### src/rtl/uart_adc_link_pkg.sv
// Shared types and constants for the UART/ADC stream endpoint.
package uart_adc_link_pkg;

  localparam int unsigned BYTE_W  = 8;
  localparam int unsigned FRAME_W = 16;

  localparam logic [BYTE_W-1:0] CMD_START = 8'h53;
  localparam logic [BYTE_W-1:0] CMD_STOP  = 8'h50;
  localparam logic [BYTE_W-1:0] CMD_READ  = 8'h52;
  localparam logic [BYTE_W-1:0] CMD_DECIM = 8'h44;

  typedef enum logic {RX_CMD, RX_ARG} rx_state_t;

  typedef enum logic [2:0] {TX_IDLE, TX_HDR, TX_MSB, TX_LSB, TX_CSUM} tx_state_t;

  // Sample widened to the 16-bit frame payload.
  typedef struct packed {
    logic [BYTE_W-1:0] msb;
    logic [BYTE_W-1:0] lsb;
  } frame_payload_t;

endpackage

### src/rtl/uart_adc_framer.sv
// Serialises one held sample into a HDR/MSB/LSB/CSUM byte frame on a valid/ready stream.
module uart_adc_framer
  import uart_adc_link_pkg::*;
#(
  parameter int unsigned      ADC_W = 12,
  parameter logic [BYTE_W-1:0] HDR  = 8'hA5
) (
  input  logic              clk,
  input  logic              reset,
  input  logic [ADC_W-1:0]  sample,
  input  logic              sample_valid,
  output logic              sample_take_c,
  output logic [BYTE_W-1:0] tx_data,
  output logic              tx_valid,
  input  logic              tx_ready
);

  tx_state_t      state;
  frame_payload_t frame;

  // A held sample is consumed when idle, or back-to-back as the checksum byte leaves.
  assign sample_take_c = sample_valid && ((state == TX_IDLE) || ((state == TX_CSUM) && tx_ready));

  always_ff @(posedge clk or negedge reset) begin
    if (!reset) begin
      state    <= TX_IDLE;
      frame    <= '0;
      tx_data  <= '0;
      tx_valid <= 1'b0;
    end else begin
      case (state)
        TX_IDLE: begin
          if (sample_take_c) begin
            frame    <= FRAME_W'(sample);
            tx_data  <= HDR;
            tx_valid <= 1'b1;
            state    <= TX_HDR;
          end
        end
        TX_HDR: begin
          if (tx_ready) begin
            tx_data <= frame.msb;
            state   <= TX_MSB;
          end
        end
        TX_MSB: begin
          if (tx_ready) begin
            tx_data <= frame.lsb;
            state   <= TX_LSB;
          end
        end
        TX_LSB: begin
          if (tx_ready) begin
            tx_data <= HDR ^ frame.msb ^ frame.lsb;
            state   <= TX_CSUM;
          end
        end
        TX_CSUM: begin
          if (tx_ready) begin
            if (sample_take_c) begin
              frame   <= FRAME_W'(sample);
              tx_data <= HDR;
              state   <= TX_HDR;
            end else begin
              tx_data  <= '0;
              tx_valid <= 1'b0;
              state    <= TX_IDLE;
            end
          end
        end
        default: begin
          tx_valid <= 1'b0;
          state    <= TX_IDLE;
        end
      endcase
    end
  end

endmodule

### src/rtl/uart_adc_link.sv
// UART stream endpoint: parses command bytes, decimates ADC samples and emits framed samples.
module uart_adc_link
  import uart_adc_link_pkg::*;
#(
  parameter int unsigned       ADC_W     = 12,
  parameter logic [BYTE_W-1:0] HDR       = 8'hA5,
  parameter int unsigned       DECIM_RST = 1
) (
  input  logic              clk,
  input  logic              reset,
  input  logic [BYTE_W-1:0] rx_data,
  input  logic              rx_valid,
  input  logic              rx_error,
  output logic              rx_ready,
  output logic [BYTE_W-1:0] tx_data,
  output logic              tx_valid,
  output logic              tx_error,
  input  logic              tx_ready,
  input  logic [ADC_W-1:0]  adc_data,
  input  logic              adc_valid,
  output logic              streaming,
  output logic [BYTE_W-1:0] drop_count
);

  rx_state_t         rx_state;
  logic              pending;
  logic [BYTE_W-1:0] decim;
  logic [BYTE_W-1:0] dcnt;
  logic              hold_full;
  logic [ADC_W-1:0]  hold_data;
  logic              rx_fire_c;
  logic              select_c;
  logic              take_c;

  assign tx_error  = 1'b0;
  assign rx_fire_c = rx_valid && rx_ready && !rx_error;

  // One-shot reads take priority over the streaming decimator.
  always_comb begin
    select_c = 1'b0;
    if (adc_valid) begin
      if (pending) begin
        select_c = 1'b1;
      end else if (streaming && (dcnt == (decim - 8'd1))) begin
        select_c = 1'b1;
      end
    end
  end

  always_ff @(posedge clk or negedge reset) begin
    if (!reset) begin
      rx_ready   <= 1'b0;
      rx_state   <= RX_CMD;
      streaming  <= 1'b0;
      pending    <= 1'b0;
      decim      <= BYTE_W'(DECIM_RST);
      dcnt       <= '0;
      hold_full  <= 1'b0;
      hold_data  <= '0;
      drop_count <= '0;
    end else begin
      rx_ready <= 1'b1;

      if (adc_valid) begin
        if (pending) begin
          pending <= 1'b0;
          dcnt    <= '0;
        end else if (streaming) begin
          dcnt <= (dcnt == (decim - 8'd1)) ? '0 : dcnt + 8'd1;
        end
      end

      // Single-entry holding register; full and not draining means the sample is lost.
      if (select_c && (!hold_full || take_c)) begin
        hold_full <= 1'b1;
        hold_data <= adc_data;
      end else begin
        if (take_c) begin
          hold_full <= 1'b0;
        end
        if (select_c && (drop_count != 8'hFF)) begin
          drop_count <= drop_count + 8'd1;
        end
      end

      // Command writes come last so they win over same-cycle capture updates.
      if (rx_fire_c) begin
        case (rx_state)
          RX_CMD: begin
            case (rx_data)
              CMD_START: streaming <= 1'b1;
              CMD_STOP:  streaming <= 1'b0;
              CMD_READ:  pending   <= 1'b1;
              CMD_DECIM: rx_state  <= RX_ARG;
              default:   ;
            endcase
          end
          RX_ARG: begin
            decim    <= (rx_data == 8'd0) ? 8'd1 : rx_data;
            dcnt     <= '0;
            rx_state <= RX_CMD;
          end
        endcase
      end
    end
  end

  uart_adc_framer #(
    .ADC_W (ADC_W),
    .HDR   (HDR)
  ) u_framer (
    .clk           (clk),
    .reset         (reset),
    .sample        (hold_data),
    .sample_valid  (hold_full),
    .sample_take_c (take_c),
    .tx_data       (tx_data),
    .tx_valid      (tx_valid),
    .tx_ready      (tx_ready)
  );

endmodule

### config.mk
export PLATFORM = ihp-sg13g2
export DESIGN_NAME = uart_adc_link
export DESIGN_NICKNAME = d
export VERILOG_FILES = /design/src/rtl/uart_adc_link_pkg.sv /design/src/rtl/uart_adc_framer.sv /design/src/rtl/uart_adc_link.sv
export SDC_FILE = /design/constraint.sdc
export NUM_CORES = 1
export LEC_CHECK = 0
export BUFFER_PORTS_ARGS = -buffer_cell sg13g2_buf_2
export CAP_MARGIN = 20
export CORE_ASPECT_RATIO = 0.9
export CORE_MARGIN = 24
export CORE_UTILIZATION = 45
export DETAILED_ROUTE_END_ITERATION = 16
export GPL_TIMING_DRIVEN = 0
export PLACE_DENSITY = 0.66
export RECOVER_POWER = 25
export SYNTH_ARGS = -nofsm -noshare
export SYNTH_HDL_FRONTEND = slang
export SYNTH_HIERARCHICAL = 1
export SYNTH_SLANG_ARGS = --single-unit
### constraint.sdc
create_clock -name clk -period 2.04 [get_ports clk]
set_clock_uncertainty 0.2 [all_clocks]
set_input_delay 0.102 -clock clk [delete_from_list [all_inputs] [get_ports clk]]
set_output_delay 0.102 -clock clk [all_outputs]
set_load 0.005 [all_outputs]
# Word level (Yosys, flattened, before mapping)
# Cells that the tools add are included.
[classes]
n_reduce_logical = 25
bitwise = 5
muxes = 40
add_sub_neg = 3
n_eq_ne = 16
[ops]
columns = ["operator", "count"]
rows = [
  ["$mux 8", 13],
  ["$pmux 8 s5", 1],
  ["$eq 8x7->1 const B", 4],
  ["$mux 16", 2],
  ["$pmux 16 s2", 1],
  ["$add 8x1->8 const B", 2],
  ["$mux 3", 5],
  ["$pmux 3 s5", 1],
  ["$mux 1", 14],
  ["$ne 2x2->1 const B", 6],
  ["$eq 8x8->1", 1],
  ["$logic_not 8->1", 1],
  ["$ne 8x8->1 const B", 1],
  ["$sub 8x1->8 const B", 1],
  ["$xor 8x8->8", 1],
  ["$logic_and 1x1->1", 7],
  ["$eq 3x2->1 const B", 2],
  ["$reduce_and 2->1", 3],
  ["$reduce_and 6->1", 1],
  ["$reduce_bool 2->1", 3],
  ["$reduce_and 5->1", 1],
  ["$reduce_bool 5->1", 1],
  ["$not 4->4", 1],
  ["$pmux 1 s2", 2],
  ["10 further kinds", 14],
]
[totals]
wordCells = 103
reg_bits = 69
in_bits = 26
out_inout_bits = 20

# Longest topological paths before layout
# Gate-level depths: netlist of the first run.
[depth]
word_depth = 9
depth_mapped = 9
mapped_depth_nobuf = 7

# Modules after synthesis
# Netlist of the first run, hierarchy kept.
[modules_own_cells]
columns = ["module", "cells_per_inst", "instances", "area_per_inst_um2", "seq_area_each_um2"]
rows = [
  ["uart_adc_link", 186, 1, 3672.2, 2008.5],
  ["uart_adc_framer", 112, 1, 2171.8, 1175.7],
]

# Worst setup path before layout of the first run
# Ideal clock, no wire load.
[synth_path]
kind = "register to register"
start = "reg dcnt[7]"
end = "reg hold_data[0]"
required_time_ps = 1722
period_less_slack_ps = 1460
setup_ps = 118
arrival_ps = 1142
setup_slack_ps = 580
n_path_buf = 1
stages_incl_launch_ff = 9
path_cell_list = "dfrbpq_1 -> xor2_1 -> mux2_1 -> mux2_1 -> nor3_2 -> a22oi_1 -> nand2b_2 -> buf_8 -> mux2_1"
[synth_via]
elab_chain_cells = 6
[synth_rtl]
columns = ["element", "line_no", "source"]
rows = [
  ["start: declaration", "uart_adc_link.sv:28", "logic [BYTE_W-1:0] dcnt;"],
  ["start signal: assignment", "uart_adc_link.sv:69", "dcnt <= (dcnt == (decim - 8'd1)) ? '0 : dcnt + 8'd1;"],
  ["$eq 8x8->1", "uart_adc_link.sv:44", "end else if (streaming && (dcnt == (decim - 8'd1))) begin"],
  ["$logic_and 1x1->1", "uart_adc_link.sv:44", ""],
  ["$mux 1", "uart_adc_link.sv:44", ""],
  ["$mux 1", "uart_adc_link.sv:42", "if (pending) begin"],
  ["$mux 1", "uart_adc_link.sv:41", "if (adc_valid) begin"],
  ["$logic_and 1x1->1", "uart_adc_link.sv:74", "if (select_c && (!hold_full || take_c)) begin"],
  ["end signal: assignment", "uart_adc_link.sv:76", "hold_data <= adc_data;"],
  ["end: declaration", "uart_adc_link.sv:30", "logic [ADC_W-1:0] hold_data;"],
]
# Every way passes these cells.
# A chain may end at the register's enable or synchronous reset.

# Final worst setup path of the first run
[layout_path]
start = "in rx_data[3]"
end = "reg streaming"
[layout_via]
elab_chain_cells = 3
word_cells_on_any_way = 5
classes_between = "eq/ne: 2; mux: 1; reduce/logical: 2"
[layout_rtl]
columns = ["element", "line_no", "source"]
rows = [
  ["start: declaration", "uart_adc_link.sv:11", "input logic [BYTE_W-1:0] rx_data,"],
  ["$eq 8x7->1", "uart_adc_link.sv:90", "case (rx_data)"],
  ["$reduce_bool 2->1 (no line)", "n/a", ""],
  ["$reduce_and 3->1 (no line)", "n/a", ""],
  ["end signal: assignment", "uart_adc_link.sv:54", "streaming <= 1'b0;"],
  ["end signal: assignment", "uart_adc_link.sv:91", "CMD_START: streaming <= 1'b1;"],
  ["end signal: assignment", "uart_adc_link.sv:92", "CMD_STOP: streaming <= 1'b0;"],
  ["end: declaration", "uart_adc_link.sv:21", "output logic streaming,"],
]
# Several ways; a longest one is shown, not always the timed one.

==> run metrics, run 1 <==
status=finished, violations left; failing checks=fanout limit; Fin. Hold Viols=0; HPWL Detailed=7600 um; switching portion of total power=between 10% and 20%; hold path start=drop_count[3]$_DFFE_PN0P_; # DRC=0; Synthesized Nets=between 300 and 400; drt initial violations=approximately 100; fin area=7290 um2; port bufs=44; initial cell density of the core=a little under half; total track usage=5.40%; post-route minimum period=roughly 2.0 ns; post-synthesis sequential area ratio=a little over half; final WL=9910 um; internal power=around 0.0027 W; CP bufs+invs=5; Reg power frac=around 56%; period utilisation layout=97.0%; Layout Nets=between 400 and 500; core area=12200 um2; CTS tree=done; Crit path top cell by count=dlygate4sd3_1; crit-path cells=dlygate4sd3_1 > buf_2 > nor3_2 > nor2b_1 > and4_1 > and2_1 > inv_1 > a21oi_1 > dlygate4sd3_1 > nor2_1 > dlygate4sd3_1; largest net degree at the start of global routing=17; antenna viol nets, final=0; H-tree depth=4; gr ovfl total=0; Worst-Skew Late Latency=approximately 0.33 ns; first-pass GRT wire length=16000 um; routability cong.=a little under 0.5; Critical path origin=rx_data[3]; critical path arrival=1.99 ns; vias in the first global route=2551; Slowest-stage cell, CP=dlygate4sd3_1; worst r2r src=rx_ready$_DFF_PN0_; most frequent cells in the layout=65 x dfrbpq_1, 40 x mux2_1, 35 x buf_1; number of max-cap violations=0; # Taps=0; via count=about 2400; WS Path Type=in -> reg; Worst setup SP type=input port; max-fanout violation count=1; Critical Path Fanout Max=2; initial antenna violation count=0; final-report max-slew violation count=0; Leak=~360 nW; Die Width=around 170 um; Synth Flop Type=dfrbpq_1; Synth cell types=34; clock group share of total power=roughly 30%; most common library cell in the layout ignoring fill and taps=dfrbpq_1; Synth warnings=4; cell family with the largest share of critical-path delay=buffers and inverters; Mapped Cells=~300; Least-Margin Pin Slew=between 0.2 and 0.25 ns; CTS root buffer=buf_4; # clock sinks=65; syn avg cell area=between 15 and 20 um2; FMAX=around 500 MHz; area grow syn2layout=24.8%; Post-CTS Setup Inserts=0; CTS Buf Count=17; Comb pwr share=13.8%; #FFs+latches synth=65; final setup violation count=0; I/O pin total=46; Crit path largest cell delay=about 0.4 ns; total power=approximately 0.0033 W; vias per cell=around 5.6; Die Y=around 160 um; ANT cells=0; WL/cell=roughly 24 um; critical path data required time=between 2 and 2.5 ns; Worst-path clk slew=about 0.03 ns; num rows=27; Peak VDD IR=between 0.005 and 0.006 V; Worst setup EP type=flip-flop; max_slew headroom=around nine tenths; dpl cell area=~6400 um2; Power per Cell Area=455 nW/um2; Longest Clk Path Bufs=2; DRT Pass-1 Iters=4; full die area=approximately 26000 um2; share of cells above drive strength 1=15.7%; Post-Syn Area=about 5800 um2; Psw=approximately 0.00064 W; Hold/Removal Path Class=reg -> reg
## worst reg2reg max path: stages (launching register included)
cell and delay [ns]:
dfrbpq_1 0.18, and3_1 0.15, and4_1 0.17, and2_1 0.11, inv_1 0.04, a21oi_1 0.06, dlygate4sd3_1 0.37, nor2_1 0.03
dlygate4sd3_1 0.39
## per-stage QoR
stage | hold WS, ns | std cells | TNS, ns | util, % | setup WS, ns
floorplan | -0.00346 | 298 | 0 | - | 0.580
global placement | 0.0799 | 342 | 0 | 51.0 | 0.403
detailed placement | 0.0836 | 361 | 0 | 52.1 | 0.0492
CTS | 0.0686 | 421 | 0 | 59.7 | 0.0295
global route | 0.108 | 421 | -0.0101 | 59.6 | -0.0101
finish | 0.0864 | 421 | 0 | 59.6 | 0.0604
## power by group through the flow
stage                     sequential (W)  combinational (W)  clock (W)
after floorplan                  0.00188           0.000291          0
after global placement           0.00189           0.000421          0
after detailed placement         0.00189           0.000438          0
after CTS                        0.00187           0.000471    0.00100
after global routing             0.00188           0.000505    0.00106
final                            0.00187           0.000458   0.000992
## routing by layer
metal	global-route usage (%)	vias to the layer above	wire [um]
Metal1	-	1296	-
Metal2	13.9	1050	5480
Metal3	8.39	16	4370
Metal4	0	0	61
Metal5	0	-	0
## registers in the layout (all words and copies together) (netlist names)
signal	cells
hold_data	12
u_framer/frame	12
dcnt	8
decim	8
drop_count	8
u_framer/tx_data	8
u_framer/state	3
hold_full	1
pending	1
rx_ready	1
rx_state	1
streaming	1
u_framer/tx_valid	1
## synthesized netlist by cell type, drive strengths merged, types with 4 or more instances
cell | n | share of area (%)
dfrbpq | 65 | 54
mux2 | 40 | 12
nor2 | 20 | 2.6
inv | 19 | 1.8
nand2 | 15 | 1.9
o21ai | 14 | 2.2
a21oi | 12 | 1.9
nand3 | 12 | 1.9
nor2b | 12 | 2.0
xnor2 | 12 | 3.0
xor2 | 12 | 3.0
buf | 11 | 2.9
nand2b | 11 | 2.0
nor3 | 9 | 1.5
nand4 | 6 | 1.1
a22oi | 5 | 0.93
and2 | 4 | 0.62
nand3b | 4 | 0.87
## worst paths after layout
kind / endpoint / slack (ns) / depth (start not counted)
min in group asynchronous: u_framer/frame[6]$_DFFE_PN0P_ / 0.27 / 3
min: drop_count[3]$_DFFE_PN0P_ / 0.09 / 1
max: streaming$_DFFE_PN0P_ / 0.06 / 11
max reg2reg: streaming$_DFFE_PN0P_ / 0.23 / 8
min reg2reg: drop_count[3]$_DFFE_PN0P_ / 0.09 / 1
max in group asynchronous: hold_data[10]$_DFFE_PN0P_ / 0.80 / 5
## kinds of logic (layout without fill, tap and decap cells)
| group | Yosys count | in the layout | synth area share [%] |
|---|---|---|---|
| AOI/OAI and AO/OA | 34 | 34 | 5.68 |
| and+or+nand+nor | 103 | 103 | 16.5 |
| DFF | 65 | 65 | 54.5 |
| buffers and inverters | 30 | 153 | 4.69 |
| muxes | 40 | 40 | 12.4 |
| other | 2 | 2 | 0.248 |
| xor gates and xnor gates | 24 | 24 | 5.96 |
## final cells by class
class,count,area [um2]
buffer,11,171
clock buffer,17,392
clock inverter,15,81.6
fill,634,4950
inverter,19,103
multi-input combinational,201,2380
sequential,65,3180
tie,2,14.5
timing repair buffer,91,969
## repair_timing
item,4_1_cts,5_1_grt
gates resized for setup,0,3
endpoints found under the setup margin,0,9
hold endpoints to repair,39,0
hold buffers,28,0
(Power assumes the default switching activity.)
==> run 2, diff against run 1 <==
- clock period: 2.04 -> 2.3 ns (I/O delays scaled with it)
==> run 2 against run 1 <==
  * The run still ends with fanout limit unresolved
  * Die area did not move
  * Non-clock buffer count did not move
  * Sequential share of layout area rose by 0.065 points
  * Global-route usage did not move
  * Largest power group unchanged
  * Sequential power fell by 11%
  * Critical path depth did not move
  * Utilization fell by 0.089 points
  * Combinational power fell by 11%
  * Worst hold slack barely moved
  * Clock power fell by 11%
  * Final cell count did not move
==> run metrics, run 2 (synthesis gave the netlist of run 1 again) <==
status=finished, violations left; failing checks=fanout limit; final worst slack=0.254 ns; total track usage=5.40%; total power=just under 0.003 W; Die Y=156 um; CTS root buffer=buf_4; Place WS=around 0.3 ns; ANT cells=0; HPWL Detailed=7600 um; max_slew headroom=90.2%; final-report max-slew violation count=0; H-tree depth=4; Worst-Skew Late Latency=~0.33 ns; Least-Margin Pin Slew=~0.25 ns; WS Path Type=in -> reg; Storage cell area=3180 um2; initial antenna violation count=0; Reg power frac=a little under three fifths; Worst setup SP type=input port; first-pass GRT wire length=approximately 16000 um; Fin. Hold Viols=0; Comb pwr share=~14%; clock group share of total power=roughly 30%; routability cong.=between 0.4 and 0.5; Slowest-stage cell, CP=dlygate4sd3_1; area of the multi-input gates=around 2400 um2; Worst setup EP type=flip-flop; critical path arrival=2.06 ns; I/O pin total=46; Metal4 WL=61 um; initial cell density of the core=47.7%; vias per cell=5.61; Cells after DPL=roughly 360; Power per Cell Area=between 400 and 500 nW/um2; core area=roughly 12000 um2; Die Width=between 150 and 200 um; Detail Route Metal3 WL=4370 um; RSZ-0062 raised after global routing=false; final setup violation count=0; antenna viol nets, final=0; Leak=around 360 nW; hold slack=0.0864 ns; switching portion of total power=19.4%; largest net degree at the start of global routing=17; drt initial violations=between 100 and 150; post-route minimum period=slightly above 2 ns; full die area=26200 um2; port bufs=44; FILL cells=~630; Psw=around 0.00057 W; share of cells above drive strength 1=between 10% and 20%; number of max-cap violations=0; internal power=0.00237 W; Post-Layout Cell Count=about 420; area grow syn2layout=24.6%; CTS tree=done; WL Metal2=~5500 um; Worst-path clk slew=around 0.03 ns; Longest Clk Path Bufs=2; Top Registers=hold_data x12, u_framer/frame x12; via count=around 2400; vias in the first global route=2551; # resized after CTS=0; gr ovfl total=0; num rows=27; Layout Nets=roughly 430; most frequent cells in the layout=65 x dfrbpq_1, 40 x mux2_1, 37 x buf_1; # DRC=0; CTS Buf Count=17; Critical Path Fanout Max=2; Crit path largest cell delay=about 0.39 ns; final WL=9920 um; period utilisation layout=about 90%; FMAX=a little under 500 MHz; # clock sinks=65; Post-CTS Setup Inserts=0; most common library cell in the layout ignoring fill and taps=dfrbpq_1; critical path data required time=~2.3 ns; Hold/Removal Path Class=reg -> reg; crit-path cells=dlygate4sd3_1 > buf_2 > nor3_1 > nor2b_1 > and4_1 > and2_1 > inv_1 > a21oi_1 > dlygate4sd3_1 > nor2_1 > dlygate4sd3_1; WL/cell=around 24 um; # Taps=0; DRT Pass-1 Iters=4; Peak VDD IR=approximately 0.0047 V; Hold Buf Count CTS=28; Crit path top cell by count=dlygate4sd3_1; Fin Setup TNS=0 ns; max-fanout violation count=1
[run 2: cell count changes in the layout (fill, tap and decap cells not counted)]
cell / before / now
buf_2: 32 / 30
buf_1: 35 / 37
nor3_1: 7 / 8
nor3_2: 2 / 1
[run 2: power groups by stage]
stage          sequential (W)  combinational, W  clock (W)
6_report              0.00166          0.000406   0.000880
5_1_grt               0.00166          0.000448   0.000942
4_1_cts               0.00166          0.000418   0.000891
3_5_place_dp          0.00167          0.000389          0
3_3_place_gp          0.00167          0.000373          0
2_1_floorplan         0.00167          0.000258          0
[run 2: area by class of cell]
type / count / share of cell area, %
clock buffers: 17 / 5.38
tie cells: 2 / 0.199
clock inverters: 15 / 1.12
inverters: 19 / 1.42
multi-input cells: 201 / 32.6
flip-flops and latches: 65 / 43.7
repair buffers: 91 / 13.3
plain buffers: 11 / 2.34
[run 2: critical path, delay by kind of cell]
family | cells | cell delay, ns
simple gates | 5 | 0.64
buf+inv | 5 | 1.23
compound gates | 1 | 0.06
[run 2: routing by layer]
metal   track usage [%]  part of all wire [%]
Metal2             13.9                    55
Metal3             8.39                    44
Metal4                0                  0.61
Metal5                0                     0
[run 2: worst paths after layout]
check | depth (start not counted) | from | endpoint | slack (ns)
min reg2reg | 1 | drop_count[3]$_DFFE_PN0P_ | drop_count[3]$_DFFE_PN0P_ | 0.09
max | 11 | rx_data[3] | streaming$_DFFE_PN0P_ | 0.25
min in group asynchronous | 3 | reset | u_framer/frame[6]$_DFFE_PN0P_ | 0.28
max reg2reg | 11 | u_framer/state[2]$_DFFE_PN0P_ | hold_data[0]$_DFFE_PN0P_ | 0.32
min | 1 | drop_count[3]$_DFFE_PN0P_ | drop_count[3]$_DFFE_PN0P_ | 0.09
max in group asynchronous | 5 | reset | hold_data[10]$_DFFE_PN0P_ | 1.04
[run 2: per-stage QoR]
| step | area (um2) | utilization (%) |
|---|---|---|
| global placement | 6240 | 51.0 |
| detailed placement | 6380 | 52.1 |
| floorplan | 5840 | - |
| CTS | 7310 | 59.7 |
| finish | 7280 | 59.5 |
| global route | 7280 | 59.5 |
